[src/rtl/cpu_pkg.sv]
`default_nettype none
// ============================================================================
// Module   : cpu_pkg
// Brief    : Shared widths, vector addresses and fetch-state encoding.
// Revision : 1.0
// ============================================================================
package cpu_pkg;

  localparam int DATA_W = 8;

  localparam logic [DATA_W-1:0] RESET_VEC_ADDR = 8'h00;
  localparam logic [DATA_W-1:0] INT_VEC_ADDR   = 8'h01;

  typedef enum logic [1:0] {
    S_RSTVEC = 2'd0,
    S_RUN    = 2'd1,
    S_INTVEC = 2'd2
  } fetch_state_e;

endpackage
`default_nettype wire

[src/rtl/if_id_reg.sv]
`default_nettype none
// ============================================================================
// Module   : if_id_reg
// Brief    : IF/ID pipeline register with hold enable and valid-only flush.
// Revision : 1.0
// ============================================================================
module if_id_reg
  import cpu_pkg::*;
#(
  parameter int W = cpu_pkg::DATA_W
) (
  input  logic         clk,
  input  logic         rst,
  input  logic         en_i,
  input  logic         flush_i,
  input  logic [W-1:0] instr_i,
  input  logic [W-1:0] pc_plus1_i,
  output logic [W-1:0] instr_o,
  output logic [W-1:0] pc_plus1_o,
  output logic         valid_o
);

  logic [W-1:0] instr_q,    instr_d;
  logic [W-1:0] pc_plus1_q, pc_plus1_d;
  logic         valid_q,    valid_d;

  // Flush only drops valid; the payload keeps its last value.
  always_comb begin
    instr_d    = instr_q;
    pc_plus1_d = pc_plus1_q;
    valid_d    = valid_q;
    if (flush_i) begin
      valid_d = 1'b0;
    end else if (en_i) begin
      instr_d    = instr_i;
      pc_plus1_d = pc_plus1_i;
      valid_d    = 1'b1;
    end
  end

  always_ff @(posedge clk or posedge rst) begin
    if (rst) begin
      instr_q    <= '0;
      pc_plus1_q <= '0;
      valid_q    <= 1'b0;
    end else begin
      instr_q    <= instr_d;
      pc_plus1_q <= pc_plus1_d;
      valid_q    <= valid_d;
    end
  end

  assign instr_o    = instr_q;
  assign pc_plus1_o = pc_plus1_q;
  assign valid_o    = valid_q;

endmodule
`default_nettype wire

[src/rtl/fetch_unit.sv]
`default_nettype none
// ============================================================================
// Module   : fetch_unit
// Brief    : Instruction fetch stage: PC, vector loads, redirect, IF/ID reg.
// Revision : 1.0
// ============================================================================
module fetch_unit
  import cpu_pkg::*;
#(
  parameter int                 DATA_W         = cpu_pkg::DATA_W,
  parameter logic [DATA_W-1:0]  RESET_VEC_ADDR = cpu_pkg::RESET_VEC_ADDR,
  parameter logic [DATA_W-1:0]  INT_VEC_ADDR   = cpu_pkg::INT_VEC_ADDR
) (
  input  logic              clk,
  input  logic              rst,
  input  logic              stall,
  input  logic              branch_taken,
  input  logic [DATA_W-1:0] branch_target,
  input  logic              intr,
  input  logic [DATA_W-1:0] imem_data,
  output logic [DATA_W-1:0] imem_addr,
  output logic [DATA_W-1:0] if_id_instr,
  output logic [DATA_W-1:0] if_id_pc_plus1,
  output logic              if_id_valid,
  output logic              int_ack,
  output logic [DATA_W-1:0] int_ret_pc
);

  fetch_state_e      state_q,       state_d;
  logic [DATA_W-1:0] pc_q,          pc_d;
  logic              int_pending_q, int_pending_d;
  logic              int_ack_q,     int_ack_d;
  logic [DATA_W-1:0] int_ret_pc_q,  int_ret_pc_d;

  logic [DATA_W-1:0] addr;
  logic [DATA_W-1:0] pc_plus1;
  logic              ifid_flush;

  assign pc_plus1 = pc_q + {{(DATA_W-1){1'b0}}, 1'b1};

  // A new request wins over the clear that happens when leaving S_INTVEC.
  assign int_pending_d = intr | (int_pending_q & (state_q != S_INTVEC));

  always_comb begin
    state_d      = state_q;
    pc_d         = pc_q;
    int_ack_d    = int_ack_q;
    int_ret_pc_d = int_ret_pc_q;
    ifid_flush   = 1'b0;
    addr         = pc_q;
    case (state_q)
      S_RSTVEC: begin
        addr       = RESET_VEC_ADDR;
        pc_d       = imem_data;
        ifid_flush = 1'b1;
        state_d    = S_RUN;
      end
      S_INTVEC: begin
        addr       = INT_VEC_ADDR;
        pc_d       = imem_data;
        ifid_flush = 1'b1;
        int_ack_d  = 1'b0;
        state_d    = S_RUN;
      end
      S_RUN: begin
        if (branch_taken) begin
          pc_d       = branch_target;
          ifid_flush = 1'b1;
        end else if (stall) begin
          pc_d = pc_q;
        end else if (int_pending_q) begin
          // PC is not advanced so the un-issued byte is refetched on return.
          ifid_flush   = 1'b1;
          int_ret_pc_d = pc_q;
          int_ack_d    = 1'b1;
          state_d      = S_INTVEC;
        end else begin
          pc_d = pc_plus1;
        end
      end
      default: begin
        addr    = RESET_VEC_ADDR;
        state_d = S_RSTVEC;
      end
    endcase
  end

  always_ff @(posedge clk or posedge rst) begin
    if (rst) begin
      state_q       <= S_RSTVEC;
      pc_q          <= '0;
      int_pending_q <= 1'b0;
      int_ack_q     <= 1'b0;
      int_ret_pc_q  <= '0;
    end else begin
      state_q       <= state_d;
      pc_q          <= pc_d;
      int_pending_q <= int_pending_d;
      int_ack_q     <= int_ack_d;
      int_ret_pc_q  <= int_ret_pc_d;
    end
  end

  if_id_reg #(
    .W (DATA_W)
  ) u_if_id_reg (
    .clk        (clk),
    .rst        (rst),
    .en_i       (~stall),
    .flush_i    (ifid_flush),
    .instr_i    (imem_data),
    .pc_plus1_i (pc_plus1),
    .instr_o    (if_id_instr),
    .pc_plus1_o (if_id_pc_plus1),
    .valid_o    (if_id_valid)
  );

  assign imem_addr  = addr;
  assign int_ack    = int_ack_q;
  assign int_ret_pc = int_ret_pc_q;

endmodule
`default_nettype wire

[config.mk]
export PLATFORM = ihp-sg13g2
export DESIGN_NAME = fetch_unit
export DESIGN_NICKNAME = d
export VERILOG_FILES = /design/src/rtl/cpu_pkg.sv /design/src/rtl/if_id_reg.sv /design/src/rtl/fetch_unit.sv
export SDC_FILE = /design/constraint.sdc
export NUM_CORES = 1
export LEC_CHECK = 0
export ABC_AREA = 1
export ABC_CLOCK_PERIOD_IN_PS = 2200
export BUFFER_PORTS_ARGS = -buffer_cell sg13g2_buf_1
export CORE_ASPECT_RATIO = 1.4
export CORE_MARGIN = 30
export CORE_UTILIZATION = 30
export CTS_BUF_LIST = sg13g2_buf_16
export CTS_CLUSTER_DIAMETER = 50
export CTS_CLUSTER_SIZE = 6
export DETAILED_ROUTE_END_ITERATION = 7
export GPL_TIMING_DRIVEN = 1
export SKIP_CTS_REPAIR_TIMING = 1
export SLEW_MARGIN = 20
export SYNTH_ARGS = -nofsm -noshare
export SYNTH_HDL_FRONTEND = slang
export SYNTH_HIERARCHICAL = 1
export SYNTH_SLANG_ARGS = --single-unit
[constraint.sdc]
create_clock -name clk -period 2.2 [get_ports clk]
set_input_delay 0.11 -clock clk [delete_from_list [all_inputs] [get_ports clk]]
set_output_delay 0.11 -clock clk [all_outputs]
set_load 0.1 [all_outputs]
Word-level counts from Yosys, hierarchy flattened --
Index checks and enable logic that the tools add are counted. Widths: inputs -> output; s select.
Cells by class: equal/unequal tests 9, divide/modulo/power cells 0, $add $sub $neg 1, shift-type cells 0, multiplexer cells 19, reduce and logical (&&, ||, !) cells 9, bitwise logic cells 5, magnitude comparators 0, $mul 0
Operator list (count):
- $pmux 8 s2 | 2
- $mux 8 | 3
- $add 8x1->8 const B | 1
- $mux 1 | 8
- $ne 2x2->1 const B | 4
- $reduce_and 4->1 | 2
- $mux 2 | 3
- $ne 3x3->1 const B | 2
- $reduce_and 3->1 | 2
- $pmux 1 s2 | 2
- $pmux 2 s2 | 1
- $reduce_bool 2->1 | 2
- $not 1->1 | 3
- $eq 2x1->1 const B | 1
- $eq 2x2->1 const B | 1
- $logic_not 2->1 | 1
- $ne 2x1->1 const B | 1
- $reduce_and 2->1 | 1
- $reduce_or 2->1 | 1
- $and 1x1->1 | 1
- $or 1x1->1 | 1
Storage, ports and cells: input port bits 21, register bits after elaboration 37, bits in writable memories 0, ROM bits 0, bits in latches 0, memories kept 0, word-level logic and storage cells 51

Depth between registers and ports, before layout --
Gate-level depths: netlist (run 1).
depth in word-level cells 6, gate-level depth with buffers 10, depth with buffers taken out 9

Hierarchy --
The synthesis (run 1) kept the hierarchy.
By module, submodules not included:
- fetch_unit | area each 1988.4 sq um, cells an instance 137, instances 1
- if_id_reg | area each 1382.6 sq um, cells an instance 74, instances 1

Worst setup path after synthesis (run 1) --
OpenSTA, ideal clock, no wires.
path type reg-to-output, start register state_q[0], end output port imem_addr[0], data arrival time 1.158 ns, slack 0.932 ns, stages on the path, launching flop included 5, buffers on the path 0, cells stage by stage dfrbpq_1 > inv_2 > nor2_2 > inv_2 > o21ai_1
Between the ends: word-level cells in the longest chain between the ends 2, elaborated cells between the ends (all ways) 3, those cells by class eq/ne: 2; mux: 1
RTL lines:
- start, declared | RTL line fetch_unit.sv:29 | fetch_state_e state_q, state_d;
- start signal, assigned | RTL line fetch_unit.sv:96 | state_q <= state_d;
- $eq 2x1->1 / $eq 2x2->1 (equally long branches) | RTL line fetch_unit.sv:51 | case (state_q)
- $pmux 8 s2 (*) | RTL line fetch_unit.sv:51
- end, declared | RTL line fetch_unit.sv:21 | output logic [DATA_W-1:0] imem_addr,
Every way passes the cells marked *; elsewhere a longest branch is shown, timed or not.

Worst setup path after layout (run 1) --
Same ends and word-level chain as after synthesis.

==> results summary, run 1 <==
The run finished with clean final reports. The detailed router finished its first iteration with just under 80 violations. The leading cell type by number of instances after synthesis is dfrbpq_1.

Wires add up to 7760 µm. The maximum frequency from static timing analysis came out at 678 MHz. The final count of pins violating max slew is 0. The overall die height came out at approximately 190 µm. Setup repair after global routing left no endpoint under its margin. Cells with a size suffix above 1 make up 12.6% of the layout. TritonCTS built the clock tree.

The data required time at the worst endpoint came out at 2.09 ns. The most used flip-flop cell after synthesis is dfrbpq_1. After floorplanning, the core was sized to cover 0.0111 mm². The largest total area in the synthesized netlist belongs to dfrbpq_1.

The final weighted congestion in routability-driven placement is about 0.51. The sequential cell area fraction in the yosys report came out at between 50% and 60%. The max-fanout violation count is 0. The die is around 150 µm wide. The number of placed instances, taps included, is 274. The class of the tightest hold or removal check is input port to register. In the synthesized netlist, the number of instances is 211. The number of H-tree levels is 3.

Global routing finished with a remaining overflow of 0. For the finished layout, the period the worst path requires is between 1 and 1.5 ns. The half-perimeter wire length after detailed placement is 6550 µm. The worst-case setup margin in the final layout came out at 0.726 ns. The total chip power is 3650 µW. The signal arrival time at the worst endpoint came out at approximately 1.4 ns. Counting flops and latches in the post-synthesis netlist gives 37. Across all register-to-register paths, the minimum setup slack is 0.85 ns.

The number of violations of the max-capacitance limit came out at 0. The largest fanout of any net on the critical path is 8. The count of endpoints failing hold in the final timing report is 0. For the pin with the worst max-slew slack, the measured transition is 0.438 ns. The wire length of the first global-routing pass came out at 11800 µm. Setup violations remaining at the end of the flow were counted as 0.

The TritonCTS buffer count is 9. The worst setup slack after placement came out at 0.870 ns. The total clock sinks came out at 37. Port buffering added 54 buffers. The number of ports placed on the die boundary came out at 55.

The type of origin of the critical path is a register. The inserted tap cell count is 0. In this run the remaining antenna-violating nets after routing total 0. The detailed-routing iteration count for the pre-antenna-repair pass is 4. The worst-case IR drop observed on VDD is 6.59 mV.

The period utilization is 67.0%. After clock tree synthesis, the clock-pin slew on the worst setup and hold paths is about 0.020 ns. By area the synthesized netlist is led by dfrbpq_1, nand2_2, nand2_1. The antenna diode instance count is 0. The detailed-route vias per instance is 5.62. The number of core rows came out at 33.

The clock insertion delay at the later pin of the skew report came out at 0.16 ns. The post-route DRC violation count came out at 0. From synthesis to final layout, the design area changed by 24.7%.

The area of the die is 0.0277 mm². The number of antenna violations at the first check in global routing is 0. The capturing element type of the critical path is a primary output. The average cell area after synthesis is 16.0 µm². The initial cell density of the core came out at a little under a third. The aggregate negative setup slack is 0 ns.

The number of different library cells used by synthesis comes to 23. The largest buffer count on any clock path came out at 2. The critical path start-end classification is register to primary output. For this run, the total global-route usage over all layers was measured as roughly 4%. The cell area power density came out at 869 mW/mm².

The max-slew headroom at the worst pin is between 80% and 90%. The total standard cell area after synthesis is 0.00337 mm². The finished layout holds 286 standard cells, fillers aside.

Dividing the detail-routed wire length by the instance count gives 27.1 µm. Ranked by instance count, the synthesized netlist is headed by dfrbpq_1, nand2_1, inv_1. The share of the synthesized area in the top cell type came out at 53.8%. Summed over all cells, the static leakage comes to 0.452 µW.

The total via count in the routed design came out at about 1.6k. The via count of the first global-routing pass came out at between 1.5k and 2k. The number of warnings issued by yosys came out at 4. In this run the clock root is driven by a buf_16. The worst clock skew came out at about 0.0025 ns.

Entering global routing, the biggest net connects 9 pins. The net count after synthesis is between 200 and 250. The number of nets in the final layout is 306.
## stage by stage
step                      hold slack, ns  util (%)  area, µm²
after CTS                         0.0927      37.7       4200
after global routing               0.108      37.7       4200
after floorplan                    0.207         -       3370
after detailed placement           0.273      33.9       3780
after global placement             0.270      33.9       3780
final                              0.106      37.7       4200
## per-layer routing
layer | global-route usage, % | share of wire [%] | routed length, µm | vias to the layer above
Metal5 | 0 | 0 | 0 | -
Metal4 | 0 | 1.3 | 101 | 0
Metal3 | 6.47 | 45 | 3520 | 17
Metal2 | 10.1 | 53 | 4130 | 719
Metal1 | - | - | - | 872
## report_power, final
group	switching (µW)	internal, µW
logic	1210	243
clock network	224	597
registers	108	1270
total	1550	2110
## worst max-delay path, stage by stage, from the launching register on
cell and delay (ns):
dfrbpq_1 0.22, inv_2 0.04, buf_1 0.14, nor2_2 0.11, inv_2 0.05, buf_1 0.15
o21ai_1 0.13, buf_1 0.37
## final cells by class
class | count | area, µm²
Sequential cell | 37 | 1810
Multi-Input combinational cell | 138 | 1290
Clock buffer | 9 | 408
Clock inverter | 3 | 16.3
Fill cell | 749 | 6930
Timing Repair Buffer | 71 | 515
Inverter | 28 | 161
## worst paths after layout
path | startpoint | end | depth (start not counted)
max | state_q[0] | imem_addr[0] | 7
min | intr | int_pending_q | 2
max reg2reg | state_q[0] | u_if_id_reg/pc_plus1_o[5] | 11
min reg2reg | u_if_id_reg/instr_o[7] | u_if_id_reg/instr_o[7] | 2
max in group asynchronous | rst | u_if_id_reg/instr_o[3] | 4
min in group asynchronous | rst | u_if_id_reg/instr_o[5] | 2
## flip-flops by register name (all words and copies together) (netlist names)
| name | cells |
|---|---|
| u_if_id_reg/valid_o | 1 |
| u_if_id_reg/pc_plus1_o | 8 |
| int_ack | 1 |
| int_ret_pc | 8 |
| state_q | 2 |
| int_pending_q | 1 |
| u_if_id_reg/instr_o | 8 |
| pc_q | 8 |
## kinds of logic after synthesis
kind of cell    count (synthesis)  share of synthesized area (%)
xor+xnor                        4                           1.72
compound gates                 48                           13.8
flops                          37                           53.8
buf+inv                        36                           8.02
simple gates                   86                           22.7
## layout by cell type (no fill, tap or decap)
cell / instances
nand3_1: 20
a21o_1: 6
nor2b_1: 1
inv_1: 28
a21oi_1: 18
xor2_1: 1
nand2b_1: 1
nand4_1: 1
o21ai_1: 20
inv_2: 2
nor2_2: 2
nor3_2: 2
nand2_1: 28
dfrbpq_1: 37
nand2_2: 20
xnor2_1: 3
inv_4: 1
buf_1: 71
a22oi_1: 4
buf_16: 9
nor2_1: 11
(Power assumes the default switching activity.)
==> inputs of run 2 (changes only) <==
--- a/config.mk
+++ b/config.mk
@@ -6,7 +6,7 @@
 export NUM_CORES = 1
 export LEC_CHECK = 0
 export ABC_AREA = 1
-export ABC_CLOCK_PERIOD_IN_PS = 2200
+export ABC_CLOCK_PERIOD_IN_PS = 1490
 export BUFFER_PORTS_ARGS = -buffer_cell sg13g2_buf_1
 export CORE_ASPECT_RATIO = 1.4
 export CORE_MARGIN = 30
==> constraint.sdc (replaced) <==
create_clock -name clk -period 1.49 [get_ports clk]
set_input_delay 0.0745 -clock clk [delete_from_list [all_inputs] [get_ports clk]]
set_output_delay 0.0745 -clock clk [all_outputs]
set_load 0.1 [all_outputs]
==> run 2 against run 1 <==
  * Combinational power increased by 51%
  * Highest routed layer unchanged
  * Clock skew increased by 0.0025 ns
  * Largest power group unchanged
  * Global-route usage about the same
==> results summary, run 2 (synthesis gave the netlist of run 1 again) <==
The time the worst path needs with I/O delays and setup came out at 1.15 ns. The type of origin of the critical path is a register (unchanged). The half-perimeter wire length after detailed placement came to 6550 µm (about the same).

The area added between synthesis and finish came out at 26.7% (was 24.7%). The post-route antenna net violation count is 0 (unchanged). The antenna diode instance count is 0 (unchanged).

The class of the tightest hold or removal check is input port to register (unchanged). The largest buffer count on any clock path is 2 (unchanged). The worst-case setup margin in the final layout came out at 0.335 ns (was 0.726 ns). The total setup violations reported at the end of the flow is 0 (unchanged).

Most frequent cells in the layout: buf_1, dfrbpq_1, inv_1, nand2_1 (unchanged). The signal arrival time at the worst endpoint came out at 1.20 ns (was 1.36 ns). The final count of pins violating max slew is 0 (unchanged).

The via count of the first global-routing pass came to 1678 (was 1760). The data required time at the worst endpoint is 1.53 ns (was 2.09 ns). The post-placement cell area came to 0.00385 mm² (was 0.00378 mm²).

The final weighted congestion in routability-driven placement came out at 0.507 (was 0.508). The total congestion overflow after global routing came out at 0 (unchanged). The largest net degree at the start of global routing came out at 9 (unchanged).

The port buffer count came out at 54 (unchanged). The number of antenna violations at the first check in global routing came out at 0 (unchanged). The worst clock skew is 0.00500 ns (was 0.00252 ns). The post-route standard cell area excluding fillers came out at 0.00427 mm² (was 0.00420 mm²). The fraction of final layout cells sized beyond drive strength 1 came to 15.3% (was 12.6%). The iteration-0 DRC count of the detailed router came to 72 (was 78). The number of inserted filler cells in the final layout came out at 713 (was 749). The detailed-routing iteration count for the pre-antenna-repair pass came out at 4 (unchanged). The maximum frequency from static timing analysis is 866 MHz. The clock-pin slew on the worst setup and hold paths came out at 0.02 ns (about the same).

The max-slew headroom at the worst pin is 82.3% (was 82.5%). The overall die height came to 185 µm (unchanged). The overall track demand over capacity in global routing is 4.02% (was 4.05%).

The inserted tap cell count was 0 (unchanged). The core outline area was 0.0111 mm² (unchanged). The post-route DRC violation count is 0 (unchanged). The largest fanout of any net on the critical path was 8 (unchanged). The total chip power is 5440 µW (was 3650 µW). The worst setup slack after placement was 0.353 ns (was 0.870 ns). The leakage dissipation came out at 0.455 µW (was 0.452 µW). The wire length of the first global-routing pass is 11800 µm (about the same). The transition at the pin with the smallest max-transition slack came out at 0.443 ns (was 0.438 ns). The TritonCTS clock tree was built (unchanged). The width of the chip is 150 µm (unchanged).

The number of core rows came out at 33 (unchanged). The area of the die came out at 0.0277 mm² (unchanged). The detailed-route vias per instance is 5.49 (was 5.62). The initial cell density of the core came out at 30.3% (unchanged).

The critical path start-end classification is register to register (was register to primary output). The cell area power density is 1270 mW/mm² (was 869 mW/mm²). The largest voltage drop on the vdd net was 9.31 mV (was 6.59 mV). The most common cell after layout, fill and taps aside was buf_1 (unchanged).

The detailed-route wire length per cell is 26.6 µm (was 27.1 µm). The aggregate routed wire length was 7650 µm (was 7760 µm). The root buffer selected by CTS is buf_16 (unchanged).

The TritonCTS buffer count is 9 (unchanged). After layout, the worst path uses 77.5% of the clock period. The max-fanout violation count is 0 (unchanged). The total via count in the routed design is 1576 (was 1608).

Setup repair after global routing missed its margin: false (unchanged). The total clock sinks came out at 37 (unchanged). The capturing element type of the critical path is a register (was primary output). The number of nets in the final layout is 307 (was 306). The aggregate negative setup slack is 0 ns (unchanged). The count of endpoints failing hold in the final timing report is 0 (unchanged). Status: finished, final reports clean (unchanged).

The clock insertion delay at the later pin of the skew report is 0.16 ns (about the same). The number of H-tree levels was 3 (unchanged). The number of ports placed on the die boundary came out at 55 (unchanged).

The number of violations of the max-capacitance limit came out at 0 (unchanged).
run 2: metrics by stage:
step,std cells,hold WS [ns],utilization (%)
final,287,0.0704,38.4
after global routing,287,0.0653,38.4
after CTS,287,0.0621,38.4
after detailed placement,275,0.237,34.5
after global placement,275,0.234,34.5
after floorplan,211,0.172,-
run 2: where the power goes:
part	internal, µW	switching (µW)	total, µW
combinational	420	1790	2210
sequential	1870	157	2030
clock	881	327	1210
run 2: metal layers:
metal | track usage, % | vias to the layer above | wire length [µm]
Metal2 | 10.2 | 679 | 4010
Metal4 | 0 | 0 | 185
Metal1 | - | 867 | -
Metal5 | 0 | - | 0
Metal3 | 6.33 | 30 | 3450
run 2: worst paths after layout:
path                       slack (ns)                         to                      start  cells after the start
min in group asynchronous        0.29     u_if_id_reg/instr_o[5]                        rst                      2
min                              0.07              int_pending_q                       intr                      2
max                              0.34  u_if_id_reg/pc_plus1_o[0]                 state_q[0]                     10
max reg2reg                      0.34  u_if_id_reg/pc_plus1_o[0]                 state_q[0]                     10
max in group asynchronous        0.88                 state_q[0]                        rst                      3
min reg2reg                      0.28  u_if_id_reg/pc_plus1_o[3]  u_if_id_reg/pc_plus1_o[3]                      2
run 2: worst max-delay path, cell delays in order (launching register included):
cell and delay, ns:
dfrbpq_1 0.22, inv_2 0.06, nor2_2 0.08, inv_2 0.04
nor3_2 0.09, nand2b_1 0.14, inv_4 0.04, nand2_2 0.04
buf_1 0.19, nand2_1 0.09, nand2_1 0.04
run 2: cell type report:
| cell class | count | area [µm²] | area share (%) |
|---|---|---|---|
| clock buffers | 9 | 408 | 9.56 |
| clock inverters | 3 | 16.3 | 0.382 |
| inverters | 28 | 161 | 3.78 |
| multi-input cells | 138 | 1290 | 30.2 |
| flip-flops and latches | 37 | 1810 | 42.4 |
| repair buffers | 72 | 584 | 13.7 |
==> inputs of run 3 (changes only) <==
--- a/config.mk
+++ b/config.mk
@@ -5,8 +5,8 @@
 export SDC_FILE = /design/constraint.sdc
 export NUM_CORES = 1
 export LEC_CHECK = 0
-export ABC_AREA = 1
-export ABC_CLOCK_PERIOD_IN_PS = 1490
+export ABC_AREA = 0
+export ABC_CLOCK_PERIOD_IN_PS = 960
 export BUFFER_PORTS_ARGS = -buffer_cell sg13g2_buf_1
 export CORE_ASPECT_RATIO = 1.4
 export CORE_MARGIN = 30
==> constraint.sdc (replaced) <==
create_clock -name clk -period 0.96 [get_ports clk]
set_input_delay 0.048 -clock clk [delete_from_list [all_inputs] [get_ports clk]]
set_output_delay 0.048 -clock clk [all_outputs]
set_load 0.1 [all_outputs]
==> run 3 against run 2 <==
  * Clock-buffer cell count is the same
  * Sequential power grew 46%
  * Flip-flop and latch count is the same
  * Register-to-register slack lost 0.32 ns
  * Combinational power grew 41%
  * Total power grew 47%
==> results summary, run 3 <==
The class of the tightest hold or removal check is input port to register (unchanged). The post-route antenna net violation count was 0 (unchanged). The terminus of the critical flop-to-flop path was pc_q[0] (was u_if_id_reg/pc_plus1_o[0]). The leakage dissipation was 0.443 µW (was 0.455 µW).

The net count after synthesis is 190 (was 232). The capturing element type of the critical path is a register (unchanged). The number of violations of the max-capacitance limit came to 0 (unchanged). The largest net degree at the start of global routing is 9 (unchanged). The transition at the pin with the smallest max-transition slack is 0.237 ns (was 0.443 ns). Critical-path cell list: buf_1 > or2_1 > a21oi_1 > mux2_1 > mux2_2 (was inv_2 > nor2_2 > inv_2 > nor3_2 > nand2b_1 > inv_4 > nand2_2 > buf_1 > nand2_1 > nand2_1). The post-placement cell area is 0.00414 mm² (was 0.00385 mm²). The max-slew headroom at the worst pin is 90.5% (was 82.3%). The antenna diode instance count came out at 0 (unchanged).

The worst setup path startpoint was int_pending_q (was state_q[0]). The number of core rows came out at 33 (unchanged). The total setup violations reported at the end of the flow came out at 0 (unchanged). Top area cells in the synthesized netlist: dfrbpq_1, mux2_1, mux2_2 (was dfrbpq_1, nand2_2, nand2_1). The detailed-route wire length per cell came out at 30.7 µm (was 26.6 µm). The detailed-routing iteration count for the pre-antenna-repair pass came out at 4 (unchanged).

The most used flip-flop cell after synthesis is dfrbpq_1 (unchanged). The width of the chip is 150 µm (about the same). The half-perimeter wire length after detailed placement came to 6920 µm (was 6550 µm).

The largest voltage drop on the vdd net came out at 8.75 mV (was 9.31 mV). The detailed-route vias per instance is 5.84 (was 5.49). The largest buffer count on any clock path came out at 2 (unchanged).

The average cell area after synthesis came to 20.3 µm² (was 16.0 µm²). The sequential cell area fraction in the yosys report is 52.7% (was 53.8%). The number of cell instances on the worst register-to-register path came out at 5 (was 10). The final weighted congestion in routability-driven placement is 0.521 (was 0.507). The time the worst path needs with I/O delays and setup came to 0.945 ns (was 1.15 ns). The critical path depth in cells is 5 (was 10). The most common cell after layout, fill and taps aside is buf_1 (unchanged). The max-fanout violation count came out at 0 (unchanged). The clock insertion delay at the later pin of the skew report is 0.16 ns (about the same). The period utilization is 98.5% (was 77.5%). The number of H-tree levels came out at 3 (unchanged). The critical path start-end classification is register to register (unchanged). The total via count in the routed design is 1634 (was 1576). The count of endpoints failing hold in the final timing report came out at 0 (unchanged). Most frequent cells in the layout: buf_1, buf_2, dfrbpq_1, mux2_1, inv_1 (was buf_1, dfrbpq_1, inv_1, nand2_1). The post-route standard cell area excluding fillers is 0.00473 mm² (was 0.00427 mm²). The leading cell type by number of instances after synthesis is dfrbpq_1 (unchanged). The maximum frequency from static timing analysis came out at 1060 MHz (was 866 MHz). The core outline area came out at 0.0113 mm² (was 0.0111 mm²). The critical path endpoint was pc_q[0] (was u_if_id_reg/pc_plus1_o[0]). The gate count after technology mapping was 169 (was 211). The flip-flop and latch count after synthesis is 37 (unchanged).

The final count of pins violating max slew is 0 (unchanged). The area of the die came out at 0.0281 mm² (was 0.0277 mm²). The signal arrival time at the worst endpoint came out at 0.99 ns (was 1.20 ns).

The worst clock skew came to 0.00207 ns (was 0.00500 ns). The fraction of final layout cells sized beyond drive strength 1 was 30.7% (was 15.3%). The overall die height is 187 µm (was 185 µm). The worst reg-to-reg setup slack is 0.01 ns (was 0.34 ns). The number of warnings issued by yosys is 4 (unchanged). The area added between synthesis and finish came out at 37.5% (was 26.7%). The TritonCTS buffer count is 9 (unchanged). The total congestion overflow after global routing is 0 (unchanged).

The delay of the slowest cell on the worst path came out at 0.19 ns (was 0.22 ns). The cell accounting for the most synthesized area is dfrbpq_1 (unchanged). The count of different cell masters after synthesis is 30 (was 23). The cell area power density came to 1690 mW/mm² (was 1270 mW/mm²).

The data required time at the worst endpoint came out at 1.00 ns (was 1.53 ns). The category of cells accounting for the largest share of critical-path delay is multiplexers (was simple AND/OR/NAND/NOR gates). The aggregate routed wire length came out at 8600 µm (was 7650 µm).

The post-route DRC violation count is 0 (unchanged). The initial cell density of the core is 30.5% (was 30.3%). The buffering stage count on the worst path with inverters included came out at 1 (was 4). The type of origin of the critical path is a register (unchanged). The number of antenna violations at the first check in global routing came out at 0 (unchanged). The via count of the first global-routing pass was 1647 (was 1678).

The total standard cell area after synthesis came out at 0.00344 mm² (was 0.00337 mm²). The overall track demand over capacity in global routing came to 4.22% (was 4.02%). The largest fanout of any net on the critical path is 3 (was 8). The clock-pin slew on the worst setup and hold paths is 0.02 ns (about the same).

The startpoint of the lowest-slack register-to-register path is int_pending_q (was state_q[0]). The number of ports placed on the die boundary came out at 55 (unchanged). The final cell utilization of the core came out at 42.0% (was 38.4%).

The total clock sinks came out at 37 (unchanged). Commonest cells in the synthesized netlist: dfrbpq_1, mux2_1, inv_1, o21ai_1, nor2_1 (was dfrbpq_1, nand2_1, inv_1). The port buffer count came out at 54 (unchanged).

The TritonCTS clock tree is built (unchanged). The inserted tap cell count is 0 (unchanged). Setup repair after global routing missed its margin: true (was false). The root buffer selected by CTS is buf_16 (unchanged). The slowest library cell on the worst path is mux2_1 (was dfrbpq_1). The number of nets in the final layout came out at 297 (was 307). The share of the synthesized area in the top cell type is 52.7% (was 53.8%). The wire length of the first global-routing pass is 11900 µm (was 11800 µm). Status: finished, final reports clean (unchanged). The iteration-0 DRC count of the detailed router is 140 (was 72).
run 3: cell count changes in the layout (fill, tap and decap cells not counted), moves of 7 or more:
| cell | change |
|---|---|
| o21ai_1 | -9 |
| mux2_2 | +7 |
| nand2_1 | -22 |
| dfrbpq_2 | +8 |
| nand3_1 | -16 |
| nand2_2 | -19 |
| inv_1 | -11 |
| dfrbpq_1 | -8 |
| buf_1 | -13 |
| a21oi_1 | -13 |
| mux2_1 | +20 |
| buf_8 | +11 |
| buf_2 | +40 |
run 3: power by group:
group          internal [µW]  switching, µW
Sequential              2760            199
Combinational            872           2250
Clock                   1380            536
Total                   5010           2990
run 3: cell families (layout without fill, tap and decap cells):
family / after synthesis / count (layout) / synth area share, %
buffers and inverters: 20 / 131 / 8.02
DFF: 37 / 37 / 52.7
muxes: 27 / 27 / 14.6
AOI/OAI and AO/OA: 30 / 30 / 9.02
and+or+nand+nor: 49 / 49 / 13.1
xor gates and xnor gates: 6 / 6 / 2.53
run 3: per-stage QoR:
step | setup slack (ns) | total power [µW] | std cells | hold slack, ns | TNS [ns]
floorplan | -0.215 | 5300 | 169 | 0.145 | -0.452
global placement | 0.0218 | 6040 | 255 | 0.211 | 0
detailed placement | -0.00387 | 6060 | 255 | 0.214 | -0.00802
CTS | -0.0538 | 8010 | 270 | 0.0393 | -0.286
global route | -0.0310 | 8280 | 280 | 0.0455 | -0.250
finish | 0.0147 | 8000 | 280 | 0.0462 | 0
run 3: layout make-up:
type / count / area [µm²]
clock buffers: 9 / 408
flip-flops and latches: 37 / 1830
repair buffers: 104 / 1030
clock inverters: 6 / 32.7
multi-input cells: 112 / 1370
inverters: 12 / 67.1
fillers: 691 / 6530
run 3: metal layers:
layer   up-vias  track usage [%]  routed length [µm]
Metal1      839                -                   -
Metal3       50             6.25                3540
Metal2      745             11.1                4720
Metal5        -                0                   0
Metal4        0           0.0994                 336
run 3: worst min path at each step:
stage	cells past startpoint	end	from	slack, ns
2_1_floorplan	1	int_pending_q	intr	0.15
3_3_place_gp	2	int_pending_q	intr	0.21
3_5_place_dp	2	int_pending_q	intr	0.21
4_1_cts	2	int_pending_q	intr	0.04
5_1_grt	2	int_pending_q	intr	0.05
6_report	2	int_pending_q	intr	0.05
